--- src/rtl/raster_tri_scheduler_pkg.sv ---
// Shared types for the triangle scheduler: setup descriptor layout and FSM states.
// No logic beyond the degenerate-bounding-box test used at issue time.
// Bounds are signed so triangles straddling the origin are not mistaken for empty ones.
package raster_pkg;

    typedef struct packed {
        logic signed [31:0] ymin;
        logic signed [31:0] ymax;
        logic signed [31:0] xmin;
        logic signed [31:0] xmax;
        logic [31:0]        l0_dx;
        logic [31:0]        l0_dy;
        logic [31:0]        l1_dx;
        logic [31:0]        l1_dy;
        logic [31:0]        l2_dx;
        logic [31:0]        l2_dy;
        logic [31:0]        w0_00;
        logic [31:0]        w1_00;
        logic [31:0]        w2_00;
        logic [31:0]        recip_area;
        logic [31:0]        v0_raster_z;
        logic [31:0]        v1_raster_z;
        logic [31:0]        v2_raster_z;
    } tri_setup_t;

    typedef enum logic [2:0] {
        IDLE,
        ISSUE,
        LAUNCH,
        RUN,
        REPORT
    } sched_state_e;

    function automatic logic is_degenerate(input tri_setup_t t);
        return (t.xmin > t.xmax) || (t.ymin > t.ymax);
    endfunction

endpackage

--- src/rtl/raster_tri_scheduler_if.sv ---
// Bundles the setup stream, fragment-generator control and report signals of the scheduler.
// master = scheduler side, slave = surrounding pipeline (setup, generator, shader).
// No storage; flow control is carried by tri_valid/tri_ready and fg_ready.
interface raster_tri_scheduler_if #(
    parameter int ID_W = 8
);
    logic                   tri_valid;
    logic                   tri_ready;
    raster_pkg::tri_setup_t tri_in;
    logic                   fg_start;
    raster_pkg::tri_setup_t fg_setup;
    logic                   fg_ready;
    logic                   fg_done;
    logic                   fg_frag_val;
    logic                   fg_pop_frag;
    logic                   rpt_valid;
    logic [ID_W-1:0]        rpt_id;
    logic [31:0]            rpt_frag_cnt;
    logic                   busy;
    logic                   err_timeout;

    modport master (
        input  tri_valid, tri_in, fg_ready, fg_done, fg_frag_val, fg_pop_frag,
        output tri_ready, fg_start, fg_setup, rpt_valid, rpt_id, rpt_frag_cnt,
               busy, err_timeout
    );

    modport slave (
        output tri_valid, tri_in, fg_ready, fg_done, fg_frag_val, fg_pop_frag,
        input  tri_ready, fg_start, fg_setup, rpt_valid, rpt_id, rpt_frag_cnt,
               busy, err_timeout
    );
endinterface

--- src/rtl/raster_tri_scheduler_fifo.sv ---
// Generic synchronous FIFO with first-word-fall-through read data.
// Latency: write visible at head one cycle after push.
// Backpressure: caller must not push when full nor pop when empty.
module raster_sync_fifo #(
    parameter int WIDTH = 8,
    parameter int DEPTH = 4
) (
    input  logic                       clk,
    input  logic                       rst,
    input  logic                       push,
    input  logic [WIDTH-1:0]           push_dat,
    input  logic                       pop,
    output logic [WIDTH-1:0]           pop_dat,
    output logic                       full,
    output logic                       empty,
    output logic [$clog2(DEPTH):0]     count
);
    localparam int AW = $clog2(DEPTH);

    logic [WIDTH-1:0] mem [DEPTH];
    logic [AW-1:0]    wr_ptr;
    logic [AW-1:0]    rd_ptr;
    logic [AW:0]      cnt;

    // Pointers wrap naturally because DEPTH is a power of two.
    always_ff @(posedge clk or negedge rst) begin
        if (!rst) begin
            wr_ptr <= '0;
            rd_ptr <= '0;
            cnt    <= '0;
        end else begin
            if (push) wr_ptr <= wr_ptr + 1'b1;
            if (pop)  rd_ptr <= rd_ptr + 1'b1;
            cnt <= cnt + {{AW{1'b0}}, push} - {{AW{1'b0}}, pop};
        end
    end

    always_ff @(posedge clk) begin
        if (push) mem[wr_ptr] <= push_dat;
    end

    assign pop_dat = mem[rd_ptr];
    assign full    = (cnt == (AW+1)'(DEPTH));
    assign empty   = (cnt == '0);
    assign count   = cnt;

endmodule

--- src/rtl/raster_tri_scheduler.sv ---
// Queues triangle setups, launches the fragment generator one triangle at a time, reports fragment counts.
// Latency: push into empty FIFO to fg_start is 3 cycles; degenerate triangles report 3 cycles after push.
// Backpressure: tri_ready drops when the FIFO is full; fg_start waits for fg_ready; reports are never stalled.
module raster_tri_scheduler #(
    parameter int FIFO_DEPTH = 4,
    parameter int ID_W       = 8,
    parameter int TIMEOUT    = 65536
) (
    input  logic                    clk,
    input  logic                    rst,
    raster_tri_scheduler_if.master  io
);
    import raster_pkg::*;

    localparam int FW   = $bits(tri_setup_t) + ID_W;
    localparam int WD_W = $clog2(TIMEOUT + 1);
    localparam logic [WD_W-1:0] WD_LAST = WD_W'(TIMEOUT - 1);

    sched_state_e              state, state_nxt;
    logic [ID_W-1:0]           id_cnt;
    logic [ID_W-1:0]           cur_id;
    tri_setup_t                setup_q;
    logic [31:0]               frag_cnt;
    logic [WD_W-1:0]           wd_cnt;
    logic                      err_q;

    logic                      fifo_push;
    logic                      fifo_pop;
    logic [FW-1:0]             fifo_rd_dat;
    logic                      fifo_full;
    logic                      fifo_empty;
    logic [$clog2(FIFO_DEPTH):0] fifo_count;
    logic [ID_W-1:0]           head_id;
    tri_setup_t                head_setup;

    logic                      start;
    logic                      rpt;
    logic                      wd_expire;
    logic                      frag_fire;

    // Ready is based on occupancy before any same-cycle pop.
    assign fifo_push = io.tri_valid && !fifo_full;
    assign {head_id, head_setup} = fifo_rd_dat;
    assign frag_fire = io.fg_frag_val && io.fg_pop_frag;

    raster_sync_fifo #(
        .WIDTH (FW),
        .DEPTH (FIFO_DEPTH)
    ) u_fifo (
        .clk      (clk),
        .rst      (rst),
        .push     (fifo_push),
        .push_dat ({id_cnt, io.tri_in}),
        .pop      (fifo_pop),
        .pop_dat  (fifo_rd_dat),
        .full     (fifo_full),
        .empty    (fifo_empty),
        .count    (fifo_count)
    );

    always_comb begin
        state_nxt = state;
        fifo_pop  = 1'b0;
        start     = 1'b0;
        rpt       = 1'b0;
        wd_expire = 1'b0;
        case (state)
            IDLE:   if (!fifo_empty) state_nxt = ISSUE;
            ISSUE: begin
                fifo_pop  = 1'b1;
                state_nxt = is_degenerate(head_setup) ? REPORT : LAUNCH;
            end
            LAUNCH: if (io.fg_ready) begin
                start     = 1'b1;
                state_nxt = RUN;
            end
            RUN: begin
                if (io.fg_done) begin
                    state_nxt = REPORT;
                end else if (wd_cnt == WD_LAST) begin
                    wd_expire = 1'b1;
                    state_nxt = REPORT;
                end
            end
            REPORT: begin
                rpt       = 1'b1;
                state_nxt = fifo_empty ? IDLE : ISSUE;
            end
            default: state_nxt = IDLE;
        endcase
    end

    always_ff @(posedge clk or negedge rst) begin
        if (!rst) begin
            state    <= IDLE;
            id_cnt   <= '0;
            cur_id   <= '0;
            setup_q  <= '0;
            frag_cnt <= '0;
            wd_cnt   <= '0;
            err_q    <= 1'b0;
        end else begin
            state <= state_nxt;
            if (fifo_push) id_cnt <= id_cnt + 1'b1;
            if (fifo_pop) begin
                setup_q <= head_setup;
                cur_id  <= head_id;
            end
            // Count saturates; the final pop coinciding with fg_done still lands before REPORT.
            if (state == RUN) begin
                if (frag_fire && (frag_cnt != 32'hFFFF_FFFF)) frag_cnt <= frag_cnt + 32'd1;
            end else if (state == REPORT) begin
                frag_cnt <= '0;
            end
            wd_cnt <= (state == RUN) ? wd_cnt + 1'b1 : '0;
            if (wd_expire) err_q <= 1'b1;
        end
    end

    assign io.tri_ready    = !fifo_full;
    assign io.fg_start     = start;
    assign io.fg_setup     = setup_q;
    assign io.rpt_valid    = rpt;
    assign io.rpt_id       = cur_id;
    assign io.rpt_frag_cnt = frag_cnt;
    assign io.busy         = (fifo_count != '0) || (state != IDLE);
    assign io.err_timeout  = err_q;

endmodule

--- src/flat_wrapper.sv ---
// flat-port wrapper written by rule: the top's interface ports become plain ports
module raster_tri_scheduler_flat import raster_pkg::*;
#(
    parameter int FIFO_DEPTH = 4,
    parameter int ID_W       = 8,
    parameter int TIMEOUT    = 65536
)
  (clk, rst, io_tri_valid, io_tri_in, io_fg_ready, io_fg_done, io_fg_frag_val, io_fg_pop_frag, io_tri_ready, io_fg_start, io_fg_setup, io_rpt_valid, io_rpt_id, io_rpt_frag_cnt, io_busy, io_err_timeout);
  raster_tri_scheduler_if #(.ID_W(ID_W)) io_i ();
  input  logic clk;
  input  logic rst;
  input wire logic [$bits(io_i.tri_valid)-1:0] io_tri_valid;
  input wire logic [$bits(io_i.tri_in)-1:0] io_tri_in;
  input wire logic [$bits(io_i.fg_ready)-1:0] io_fg_ready;
  input wire logic [$bits(io_i.fg_done)-1:0] io_fg_done;
  input wire logic [$bits(io_i.fg_frag_val)-1:0] io_fg_frag_val;
  input wire logic [$bits(io_i.fg_pop_frag)-1:0] io_fg_pop_frag;
  output wire logic [$bits(io_i.tri_ready)-1:0] io_tri_ready;
  output wire logic [$bits(io_i.fg_start)-1:0] io_fg_start;
  output wire logic [$bits(io_i.fg_setup)-1:0] io_fg_setup;
  output wire logic [$bits(io_i.rpt_valid)-1:0] io_rpt_valid;
  output wire logic [$bits(io_i.rpt_id)-1:0] io_rpt_id;
  output wire logic [$bits(io_i.rpt_frag_cnt)-1:0] io_rpt_frag_cnt;
  output wire logic [$bits(io_i.busy)-1:0] io_busy;
  output wire logic [$bits(io_i.err_timeout)-1:0] io_err_timeout;
  assign io_i.tri_valid = io_tri_valid;
  assign io_i.tri_in = io_tri_in;
  assign io_i.fg_ready = io_fg_ready;
  assign io_i.fg_done = io_fg_done;
  assign io_i.fg_frag_val = io_fg_frag_val;
  assign io_i.fg_pop_frag = io_fg_pop_frag;
  assign io_tri_ready = io_i.tri_ready;
  assign io_fg_start = io_i.fg_start;
  assign io_fg_setup = io_i.fg_setup;
  assign io_rpt_valid = io_i.rpt_valid;
  assign io_rpt_id = io_i.rpt_id;
  assign io_rpt_frag_cnt = io_i.rpt_frag_cnt;
  assign io_busy = io_i.busy;
  assign io_err_timeout = io_i.err_timeout;
  raster_tri_scheduler #(.FIFO_DEPTH(FIFO_DEPTH), .ID_W(ID_W), .TIMEOUT(TIMEOUT)) u_core (.clk(clk), .rst(rst), .io(io_i));
endmodule
--- config.mk ---
export PLATFORM = asap7
export DESIGN_NAME = raster_tri_scheduler_flat
export DESIGN_NICKNAME = d
export VERILOG_FILES = /design/src/rtl/raster_tri_scheduler_pkg.sv /design/src/rtl/raster_tri_scheduler_if.sv /design/src/rtl/raster_tri_scheduler_fifo.sv /design/src/rtl/raster_tri_scheduler.sv /design/src/flat_wrapper.sv
export SDC_FILE = /design/constraint.sdc
export NUM_CORES = 2
export LEC_CHECK = 0
export CORE_UTILIZATION = 30
export CORNER = WC
export DETAILED_ROUTE_END_ITERATION = 12
export DONT_BUFFER_PORTS = 1
export HOLD_SLACK_MARGIN = 6.0
export PLACE_DENSITY_LB_ADDON = 0.1
export SYNTH_ARGS = -nofsm -noshare
export SYNTH_HDL_FRONTEND = slang
export SYNTH_HIERARCHICAL = 1
export SYNTH_MINIMUM_KEEP_SIZE = 0
export SYNTH_SLANG_ARGS = --single-unit
export TNS_END_PERCENT = 5
--- constraint.sdc ---
# times in ps, capacitances in fF
create_clock -name clk -period 970 [get_ports clk]
set_clock_uncertainty 20 [all_clocks]
set_input_delay 194 -clock clk [delete_from_list [all_inputs] [get_ports clk]]
set_output_delay 194 -clock clk [all_outputs]
set_load 3 [all_outputs]
--- asap7_excerpts/config.mk ---
# Some lines of asap7/config.mk
# The design's config.mk overrides what is set with ?=.
export DONT_USE_CELLS          = *x1p*_ASAP7* *xp*_ASAP7*
export DONT_USE_CELLS          += SDF* ICG*
export MIN_ROUTING_LAYER       ?= M2
export MIN_CLK_ROUTING_LAYER   ?= M4
export MAX_ROUTING_LAYER       ?= M7
--- asap7_excerpts/tech.lef ---
# Some lines of asap7/lef/asap7_tech_1x_201209.lef
LAYER M1
  TYPE ROUTING ;
  DIRECTION VERTICAL ;
  PITCH 0.036 ;
  WIDTH 0.018 ;
END M1
LAYER M2
  TYPE ROUTING ;
  DIRECTION HORIZONTAL ;
  WIDTH 0.018 ;
  PITCH 0.045 0.036 ;
END M2
LAYER M3
  TYPE ROUTING ;
  DIRECTION VERTICAL ;
  PITCH 0.036 ;
  WIDTH 0.018 ;
END M3
LAYER M4
  TYPE ROUTING ;
  DIRECTION HORIZONTAL ;
  PITCH 0.048 ;
  WIDTH 0.024 ;
END M4
LAYER M5
  TYPE ROUTING ;
  DIRECTION VERTICAL ;
  PITCH 0.048 ;
  WIDTH 0.024 ;
END M5
LAYER M6
  TYPE ROUTING ;
  DIRECTION HORIZONTAL ;
  PITCH 0.064 ;
  WIDTH 0.032 ;
END M6
LAYER M7
  TYPE ROUTING ;
  DIRECTION VERTICAL ;
  PITCH 0.064 ;
  WIDTH 0.032 ;
  TYPE ROUTING ;
  DIRECTION VERTICAL ;
END M7
# Some lines of asap7/lef/asap7sc7p5t_28_R_1x_220121a.lef
SITE asap7sc7p5t
  CLASS CORE ;
  SIZE 0.054 BY 0.270 ;
END asap7sc7p5t
--- asap7_excerpts/setRC.tcl ---
# Some lines of asap7/setRC.tcl
# Resistance in kohm and capacitance in fF, per um of wire. Final timing uses extracted values instead.
set_layer_rc -layer M2 -resistance 4.62311E-02 -capacitance 1.84542E-01
set_layer_rc -layer M3 -resistance 3.63251E-02 -capacitance 1.53955E-01
set_layer_rc -layer M4 -resistance 2.03083E-02 -capacitance 1.89434E-01
set_layer_rc -layer M5 -resistance 1.93005E-02 -capacitance 1.71593E-01
set_layer_rc -layer M6 -resistance 1.18619E-02 -capacitance 1.76146E-01
set_layer_rc -layer M7 -resistance 1.25311E-02 -capacitance 1.47030E-01
set_wire_rc -signal -resistance 3.23151E-02 -capacitance 1.73323E-01
set_wire_rc -clock -resistance 5.13971E-02 -capacitance 1.44549E-01
--- asap7_excerpts/cells.lib ---
/* Excerpt of the cell library that the flow read, with its values unchanged. It holds, for a
   selection of cell families, the type with the most total area after synthesis. It also covers
   part of the worst setup path after synthesis. Some of that path's arcs have their delay table,
   with only the index points near the path's slews and loads. Of an arc's conditions, only those
   that set its delay on the path are kept. Further tables are examples, with their first few index
   points only. All files have the units and conditions of the first. Everything else is left out.
   */
/* asap7/lib/NLDM/asap7sc7p5t_AO_RVT_SS_nldm_211120.lib.gz */
library (asap7sc7p5t_AO_RVT_SS_nldm_211120) {
  delay_model : table_lookup;
  capacitive_load_unit (1,ff);
  leakage_power_unit : "1pW";
  time_unit : "1ps";
  voltage_unit : "1V";
  nom_temperature : 100;
  nom_voltage : 0.63;
  operating_conditions (PVT_0P63V_100C) {
    process : 1;
    temperature : 100;
    voltage : 0.63;
  }
  lu_table_template (delay_template_7x7_x1) {
    variable_1 : input_net_transition;
    variable_2 : total_output_net_capacitance;
  }
  power_lut_template (power_template_7x7_x1) {
    variable_1 : input_transition_time;
    variable_2 : total_output_net_capacitance;
  }
  cell (AO21x1_ASAP7_75t_R) {
    area : 0.08748;
    leakage_power () {
      value : 1595.57;
    }
    pin (Y) {
      direction : output;
      function : "(A1 * A2) + (B)";
      internal_power () {
        related_pin : "B";
        when : "(!A1 * !A2)";
        rise_power (power_template_7x7_x1) {
          index_1 ("5, 10");
          index_2 ("0.72, 1.44, 2.88");
          values ( \
            "0.0825674, 0.085276, 0.087346", \
            "0.0801757, 0.0829891, 0.0852547" \
          );
        }
      }
    }
    pin (A1) {
      direction : input;
      capacitance : 0.514506;
    }
    pin (A2) {
      direction : input;
      capacitance : 0.528252;
    }
    pin (B) {
      direction : input;
      capacitance : 0.529141;
    }
  }
  cell (AO221x1_ASAP7_75t_R) {
    area : 0.1458;
    pin (Y) {
      direction : output;
      function : "(A1 * A2) + (B1 * B2) + (C)";
      timing () {
        related_pin : "A2";
        timing_sense : positive_unate;
        timing_type : combinational;
        when : "(A1 * B1 * !B2 * !C)";
        cell_fall (delay_template_7x7_x1) {
          index_1 ("10, 20");
          index_2 ("0.72, 1.44");
          values ( \
            "45.8792, 51.4081", \
            "48.1024, 53.6493" \
          );
        }
      }
    }
    pin (A1) {
      direction : input;
      capacitance : 0.437155;
    }
    pin (A2) {
      direction : input;
      capacitance : 0.404668;
    }
    pin (B1) {
      direction : input;
      capacitance : 0.483656;
    }
    pin (B2) {
      direction : input;
      capacitance : 0.451061;
    }
    pin (C) {
      direction : input;
      capacitance : 0.447895;
    }
  }
}
/* asap7/lib/NLDM/asap7sc7p5t_INVBUF_RVT_SS_nldm_220122.lib.gz */
library (asap7sc7p5t_INVBUF_RVT_SS_nldm_211120) {
  lu_table_template (delay_template_7x7_x1) {
    variable_1 : input_net_transition;
    variable_2 : total_output_net_capacitance;
  }
  cell (BUFx3_ASAP7_75t_R) {
    area : 0.08748;
    pin (Y) {
      direction : output;
      function : "A";
      timing () {
        related_pin : "A";
        timing_sense : positive_unate;
        timing_type : combinational;
        cell_fall (delay_template_7x7_x1) {
          index_1 ("10, 20, 40");
          index_2 ("1.44, 2.88, 5.76");
          values ( \
            "26.432, 29.8185, 35.4588", \
            "30.0864, 33.4763, 39.1304", \
            "37.0392, 40.4033, 46.0787" \
          );
        }
      }
    }
    pin (A) {
      direction : input;
      capacitance : 0.587707;
    }
  }
  cell (INVx1_ASAP7_75t_R) {
    area : 0.04374;
    leakage_power () {
      value : 707.158;
    }
    pin (Y) {
      direction : output;
      function : "!A";
    }
    pin (A) {
      direction : input;
      capacitance : 0.578766;
    }
  }
}
/* asap7/lib/NLDM/asap7sc7p5t_OA_RVT_SS_nldm_211120.lib.gz */
library (asap7sc7p5t_OA_RVT_SS_nldm_211120) {
  lu_table_template (delay_template_7x7_x1) {
    variable_1 : input_net_transition;
    variable_2 : total_output_net_capacitance;
  }
  cell (OA21x2_ASAP7_75t_R) {
    area : 0.10206;
    leakage_power () {
      value : 2495.68;
    }
    pin (Y) {
      direction : output;
      function : "(A1 * B) + (A2 * B)";
    }
    pin (A1) {
      direction : input;
      capacitance : 0.513005;
    }
    pin (A2) {
      direction : input;
      capacitance : 0.542924;
    }
    pin (B) {
      direction : input;
      capacitance : 0.531608;
    }
  }
  cell (OAI21x1_ASAP7_75t_R) {
    area : 0.11664;
    pin (Y) {
      direction : output;
      function : "(!A1 * !A2) + (!B)";
      timing () {
        related_pin : "A2";
        timing_sense : negative_unate;
        timing_type : combinational;
        cell_rise (delay_template_7x7_x1) {
          index_1 ("20, 40");
          index_2 ("0.72, 1.44, 2.88");
          values ( \
            "18.913, 23.5581, 32.7193", \
            "23.016, 28.2691, 37.8724" \
          );
        }
      }
    }
    pin (A1) {
      direction : input;
      capacitance : 1.02824;
    }
    pin (A2) {
      direction : input;
      capacitance : 0.874367;
    }
    pin (B) {
      direction : input;
      capacitance : 1.16756;
    }
  }
}
/* asap7/lib/NLDM/asap7sc7p5t_SEQ_RVT_SS_nldm_220123.lib */
library (asap7sc7p5t_SEQ_RVT_SS_nldm_220123) {
  power_lut_template (passive_power_template_7x1) {
    variable_1 : input_transition_time;
  }
  cell (DFFHQNx1_ASAP7_75t_R) {
    area : 0.2916;
    leakage_power () {
      value : 3148.24;
    }
    pin (QN) {
      direction : output;
      function : "IQN";
    }
    pin (CLK) {
      direction : input;
      capacitance : 0.446638;
      internal_power () {
        when : "(!D * !QN)";
        fall_power (passive_power_template_7x1) {
          index_1 ("5, 10");
          values ( \
            "0.451302, 0.449199" \
          );
        }
      }
    }
    pin (D) {
      direction : input;
      capacitance : 0.524726;
    }
    ff (IQN,IQNN) {
      clocked_on : "CLK";
      next_state : "!D";
    }
  }
}
/* asap7/lib/NLDM/asap7sc7p5t_SIMPLE_RVT_SS_nldm_211120.lib.gz */
library (asap7sc7p5t_SIMPLE_RVT_SS_nldm_211120) {
  lu_table_template (delay_template_7x7_x1) {
    variable_1 : input_net_transition;
    variable_2 : total_output_net_capacitance;
  }
  cell (AND2x2_ASAP7_75t_R) {
    area : 0.08748;
    leakage_power () {
      value : 2258.46;
    }
    pin (Y) {
      direction : output;
      function : "(A * B)";
    }
    pin (A) {
      direction : input;
      capacitance : 0.447496;
    }
    pin (B) {
      direction : input;
      capacitance : 0.490388;
    }
  }
  cell (OR3x1_ASAP7_75t_R) {
    area : 0.08748;
    pin (Y) {
      direction : output;
      function : "(A) + (B) + (C)";
      timing () {
        related_pin : "A";
        timing_sense : positive_unate;
        timing_type : combinational;
        cell_fall (delay_template_7x7_x1) {
          index_1 ("10, 20, 40");
          index_2 ("0.72, 1.44, 2.88");
          values ( \
            "41.0128, 46.5391, 55.5728", \
            "43.2267, 48.7517, 57.772", \
            "48.7704, 54.2611, 63.2867" \
          );
        }
      }
    }
    pin (A) {
      direction : input;
      capacitance : 0.549179;
    }
    pin (B) {
      direction : input;
      capacitance : 0.510903;
    }
    pin (C) {
      direction : input;
      capacitance : 0.511424;
    }
  }
}
======== The excerpt's cells in the synthesized netlist ========
instances and area
  library cell      number  area of all instances (um^2)
  DFFHQNx1          2208    643.853
  AO21x1            2400    209.952
  INVx1             2884    126.146
  OA21x2            1136    115.940
  AND2x2            1136    99.377
  OR3x1             587     51.351
  BUFx3             173     15.134
  OAI21x1           29      3.383
  AO221x1           7       1.021
  other types (36)  5153    672.634
  all cells         15713   1938.790

======== Worst setup path after synthesis, arc by arc ========
OpenSTA, ideal clock, no wires.
start of the path
  path type ............................... register to register
  launch clock arrival .................... 0.0 ps
arcs
  library cell  pins       transitions   input slew (ps)  load capacitance (fF)  arc delay (ps)
  DFFASRHQNx1   CLK to QN  rise to rise  0.0              3.14                   97.2
  INVx2         A to Y     rise to fall  65.6             1.60                   21.7
  BUFx3         A to Y     fall to fall  22.9             5.31                   39.2
  BUFx3         A to Y     fall to fall  25.1             4.79                   39.0
  BUFx2         A to Y     fall to fall  23.5             3.68                   41.0
  OA211x2       C to Y     fall to fall  25.7             0.53                   58.4
  AO21x1        B to Y     fall to fall  19.8             2.80                   47.0
  XNOR2x2       A to Y     fall to fall  35.0             0.37                   44.1
  OA211x2       C to Y     fall to fall  13.6             1.39                   57.9
  OA221x2       C to Y     fall to fall  24.3             0.45                   40.4
  OA211x2       A1 to Y    fall to fall  16.5             0.55                   47.7
  OR3x1         A to Y     fall to fall  19.9             0.40                   40.8
  AO221x1       A2 to Y    fall to fall  15.7             0.37                   44.4
  AO22x1        B1 to Y    fall to fall  15.7             1.41                   45.1
  OAI21x1       A2 to Y    fall to rise  24.4             0.53                   18.5
at the end point
  data arrival time ....................... 682.4 ps
  required time ........................... 912.3 ps
  path slack .............................. 229.9 ps

==> implementation parameters <==
Parameter                              Value

Placement
  # placed instances ... 16.46k
  Port Buf Inserts ... 0
  Final weighted congestion in routability-driven placement ... 0.5650
  DP Area ... 1931 µm²
  Half-perimeter wire length after detailed placement ... 41.15 mm

Critical path
  Crit Path Max Fanout ... 71
  Destination of the worst register-to-register timing path ... u_core/state[1]$_DFFE_PN0P_
  Logic depth of the worst register-to-register path ... 12
  List of cells traversed by the critical path ... BUFx6f, BUFx2, AO21x1, XNOR2x2, OA211x2, AO221x1, AO21x1, AO21x1, AO221x1, AO22x1, BUFx3, OAI21x1
  Critical path class ... reg -> reg
  Standard cell with the maximum stage delay on the critical path ... DFFASRHQNx1_ASAP7_75t_R
  Data required time at the worst endpoint ... 1081 ps
  Buffers plus inverters on the worst setup path ... 3
  Critical R2R Launch ... u_core/u_fifo/rd_ptr[1]$_DFFE_PN0P_
  Worst reg2reg setup slack ... 54 ps
  Most prevalent standard cell on the critical path ... AO21x1_ASAP7_75t_R
  Crit path arrival time ... 1026 ps
  Biggest cell delay along the critical path ... 119 ps
  Critical path startpoint category ... flip-flop
  Critical Path Sink Type ... flip-flop
  Top Family by Delay on Critical Path ... compound AO/OA/AOI/OAI gates

Synth
  Top-area cell type share of the netlist area ... 33.21%
  Fraction of synthesized cell area in xor and xnor cells ... 0.5377%
  Cell area after synthesis ... 1939 µm²
  Compound-Gate Fraction of Synth Area ... 22.83%
  Synthesized-area fraction occupied by and/or/nand/nor cells ... 19.13%
  Number of standard cells after synthesis ... 15.71k
  Area contributors post-synth ... DFFHQNx1_ASAP7_75t_R, DFFASRHQNx1_ASAP7_75t_R, AO21x1_ASAP7_75t_R
  Async set-or-reset flop fraction in the synthesized netlist ... 21.92%
  Sequential area share after synthesis ... 45.33%
  Avg Inst Size Synth ... 0.1234 µm²
  Number of warnings printed during yosys synthesis ... 34
  Post-synthesis cell type with the largest combined area ... DFFHQNx1_ASAP7_75t_R
  Adder and majority gate portion of the synthesized area ... 0.09175%
  Netlist cell types ... 45
  Predominant post-synthesis flop cell ... DFFHQNx1_ASAP7_75t_R
  Combinational family with the most area after synthesis ... compound AO/OA/AOI/OAI gates
  Register bit count reported by yosys ... 2,828

Drt
  Number of DRC markers in iteration 0 ... 2,947
  Via total after detailed routing ... 137.9k
  Total length of routed wires ... 63.62 mm
  Remaining antenna violation count ... 0
  Average routed wire per standard cell ... 3.651 µm
  Number of optimization iterations in the first detailed-route pass ... 5
  Post-route DRC ... 0
  Vias per cell ... 7.917

Die
  Area of the die ... 6788 µm²
  Die H ... 82.39 µm
  Cell Rows ... 297
  X dimension of the die ... 82.39 µm
  I/O pin count ... 1,140
  Initial cell density of the core ... 30.09%
  Core area ... 6443 µm²

Pwr
  Leakage dissipation ... 23,750 nW
  Areal power density over the cells ... 7736 nW/µm²
  Worst vdd ir ... 3249 µV

Timing
  Highest Clock Rate ... 1092 MHz
  Final count of negative-setup-slack endpoints ... 0
  Final total negative setup slack ... 0 ps
  Final hold viol count ... 0
  RSZ-0062 raised after global routing ... false
  Period utilisation layout ... 94.42%
  Slew headroom ... 3.749%
  Transition time at the pin with the least slew margin ... 308.0 ps
  Fin. max-slew vios ... 0
  Clock period minus final worst setup slack ... 915.9 ps

Clock tree
  CTS clock-pin slew for the worst setup and hold paths ... 22 ps
  Clock buffer depth ... 4
  Post-CTS Setup Repair Bufs ... 0
  TritonCTS Buffers ... 181
  # H-tree levels ... 4
  # hold bufs at CTS ... 618
  CTS tree ... done
  Clock net sink count ... 2,828
  Clock tree root buffer cell ... BUFx16f_ASAP7_75t_R
  Clock latency on the worst-skew pair ... 183 ps

Job
  Max-capacitance violation count ... 0

GRT
  Largest net degree at the start of global routing ... 120
  Total routing resource utilization after global routing ... 10.70%
  Leftover overflow at the end of global routing ... 0
  Vias in the first global route ... 117.6k
  First-pass GRT wire length ... 86.98 mm

Cells and area
  # diodes ... 0
  Design Area, Final ... 2080 µm²
  Cell Count, Final, Fillers Out ... 17.42k
  Layout cell share with drive strength beyond 1 ... 28.62%
  Area growth from synthesis to final layout ... 7.261%
  Number of fillers in the final layout ... 31.13k
  Nets ... 16.78k

Min path
  Hold Path Class ... in -> reg
  Worst hold path endpoint ... u_core/u_fifo/mem[1][399]$_DFFE_PP_
  HP Start ... io_tri_in[399]
  Instance count along the most critical hold path ... 3

Run status
  Result of the run ... finished, final reports clean
## cell type report
cell class | instances | area (µm²) | area share (%)
clock buffers | 293 | 93.68 | 4.505
well taps | 1042 | 30.38 | 1.461
clock inverters | 43 | 5.001 | 0.2405
repair buffers | 1015 | 92.16 | 4.432
multi-input cells | 8696 | 825.9 | 39.71
inverters | 2886 | 126.5 | 6.081
flip-flops and latches | 2828 | 878.9 | 42.26
tie cells | 620 | 27.12 | 1.304
## report_power, final
part           internal (mW)  total, mW  switching [mW]  leakage [nW]
Combinational           3.56       7.73            4.15         13400
Sequential              5.04       5.60           0.553          8210
Clock                   1.69       2.75            1.06          2120
## flip-flops by register name, indices dropped and copies added (netlist names)
signal,flops
u_core/u_fifo/count,3
u_core/u_fifo/mem,2208
u_core/io.rpt_frag_cnt,32
u_core/wd_cnt,17
u_core/id_cnt,8
u_core/u_fifo/rd_ptr,2
u_core/io.rpt_id,8
u_core/io.err_timeout,1
u_core/state,3
u_core/u_fifo/wr_ptr,2
u_core/io.fg_setup,544
## worst max path at each step
stage,start,to,depth (start not counted)
after floorplan,u_core/u_fifo/rd_ptr[1]$_DFFE_PN0P_,u_core/state[1]$_DFFE_PN0P_,14
after global placement,u_core/u_fifo/rd_ptr[1]$_DFFE_PN0P_,u_core/state[1]$_DFFE_PN0P_,12
after detailed placement,u_core/u_fifo/rd_ptr[1]$_DFFE_PN0P_,u_core/state[1]$_DFFE_PN0P_,12
after CTS,u_core/u_fifo/rd_ptr[1]$_DFFE_PN0P_,u_core/state[1]$_DFFE_PN0P_,12
after global routing,u_core/u_fifo/rd_ptr[1]$_DFFE_PN0P_,u_core/state[1]$_DFFE_PN0P_,12
final,u_core/u_fifo/rd_ptr[1]$_DFFE_PN0P_,u_core/state[1]$_DFFE_PN0P_,12
## layout by cell type (no fill, tap or decap), types with 7 or more instances in the layout
| master | n |
|---|---|
| BUFx5_ASAP7_75t_R | 107 |
| OAI21x1_ASAP7_75t_R | 29 |
| AO21x1_ASAP7_75t_R | 2400 |
| BUFx24_ASAP7_75t_R | 184 |
| MAJx2_ASAP7_75t_R | 12 |
| DFFHQNx1_ASAP7_75t_R | 2208 |
| OA211x2_ASAP7_75t_R | 568 |
| AO21x2_ASAP7_75t_R | 390 |
| AOI21x1_ASAP7_75t_R | 10 |
| BUFx4_ASAP7_75t_R | 7 |
| NAND2x1_ASAP7_75t_R | 585 |
| OA21x2_ASAP7_75t_R | 1136 |
| XNOR2x2_ASAP7_75t_R | 61 |
| BUFx3_ASAP7_75t_R | 62 |
| AND3x1_ASAP7_75t_R | 21 |
| NOR2x1_ASAP7_75t_R | 562 |
| BUFx4f_ASAP7_75t_R | 23 |
| AOI22x1_ASAP7_75t_R | 8 |
| BUFx6f_ASAP7_75t_R | 95 |
| AND2x2_ASAP7_75t_R | 1136 |
| INVx3_ASAP7_75t_R | 26 |
| AND4x1_ASAP7_75t_R | 564 |
| BUFx10_ASAP7_75t_R | 31 |
| OR2x2_ASAP7_75t_R | 12 |
| BUFx8_ASAP7_75t_R | 9 |
| OR3x1_ASAP7_75t_R | 585 |
| INVx1_ASAP7_75t_R | 2885 |
| BUFx16f_ASAP7_75t_R | 19 |
| BUFx2_ASAP7_75t_R | 771 |
| AO221x1_ASAP7_75t_R | 7 |
| OR4x1_ASAP7_75t_R | 567 |
| AO22x1_ASAP7_75t_R | 10 |
| DFFASRHQNx1_ASAP7_75t_R | 620 |
| TIEHIx1_ASAP7_75t_R | 620 |
## logic make-up after synthesis
family          after synthesis
simple gates               4047
other cells                   2
flops                      2828
xor+xnor                     65
compound gates             4571
fa+ha+maj                    13
buf+inv                    4187
## per-layer routing
layer / wire length, µm / up-vias / part of all wire (%) / GRT usage (%)
M7: 0 / - / 0 / 0
M6: 7 / 0 / 0.011 / 0
M5: 1885 / 12 / 3.0 / 1.875
M4: 5129 / 1079 / 8.1 / 3.571
M3: 29000 / 5682 / 46 / 20.79
M2: 27590 / 79560 / 43 / 26.07
M1: - / 51600 / - / -
## Yosys cell counts, types with 7 or more instances
| cell | count |
|---|---|
| INVx1_ASAP7_75t_R | 2884 |
| AO21x1_ASAP7_75t_R | 2400 |
| DFFHQNx1_ASAP7_75t_R | 2208 |
| AND2x2_ASAP7_75t_R | 1136 |
| OA21x2_ASAP7_75t_R | 1136 |
| BUFx2_ASAP7_75t_R | 1022 |
| DFFASRHQNx1_ASAP7_75t_R | 620 |
| OR3x1_ASAP7_75t_R | 587 |
| NAND2x1_ASAP7_75t_R | 585 |
| OA211x2_ASAP7_75t_R | 568 |
| OR4x1_ASAP7_75t_R | 567 |
| AND4x1_ASAP7_75t_R | 564 |
| NOR2x1_ASAP7_75t_R | 562 |
| AO21x2_ASAP7_75t_R | 390 |
| BUFx3_ASAP7_75t_R | 173 |
| XNOR2x2_ASAP7_75t_R | 61 |
| BUFx4f_ASAP7_75t_R | 57 |
| BUFx12f_ASAP7_75t_R | 38 |
| OAI21x1_ASAP7_75t_R | 29 |
| AND3x1_ASAP7_75t_R | 23 |
| MAJx2_ASAP7_75t_R | 12 |
| OR2x2_ASAP7_75t_R | 12 |
| BUFx6f_ASAP7_75t_R | 11 |
| AO22x1_ASAP7_75t_R | 10 |
| AOI21x1_ASAP7_75t_R | 10 |
| AOI22x1_ASAP7_75t_R | 8 |
| AO221x1_ASAP7_75t_R | 7 |
## stage by stage
stage          hold slack, ps  power (mW)  worst slack, ps  utilization, %
2_1_floorplan           57.55       12.27            229.9               -
3_3_place_gp            62.22       13.37            58.10           29.97
3_5_place_dp            64.12       13.37            48.62           29.97
4_1_cts                 6.003       16.18            37.38           32.20
5_1_grt                 26.84       16.71            11.69           32.27
6_report                54.55       16.09            54.13           32.27
## worst reg2reg max path: stages, from the launching register on
cell and delay [ps]:
DFFASRHQNx1_ASAP7_75t_R 119, BUFx6f_ASAP7_75t_R 70, BUFx2_ASAP7_75t_R 181, AO21x1_ASAP7_75t_R 65
XNOR2x2_ASAP7_75t_R 64, OA211x2_ASAP7_75t_R 55, AO221x1_ASAP7_75t_R 47, AO21x1_ASAP7_75t_R 32
AO21x1_ASAP7_75t_R 34, AO221x1_ASAP7_75t_R 46, AO22x1_ASAP7_75t_R 68, BUFx3_ASAP7_75t_R 52
OAI21x1_ASAP7_75t_R 18
Power figures use the tool's default switching activity.
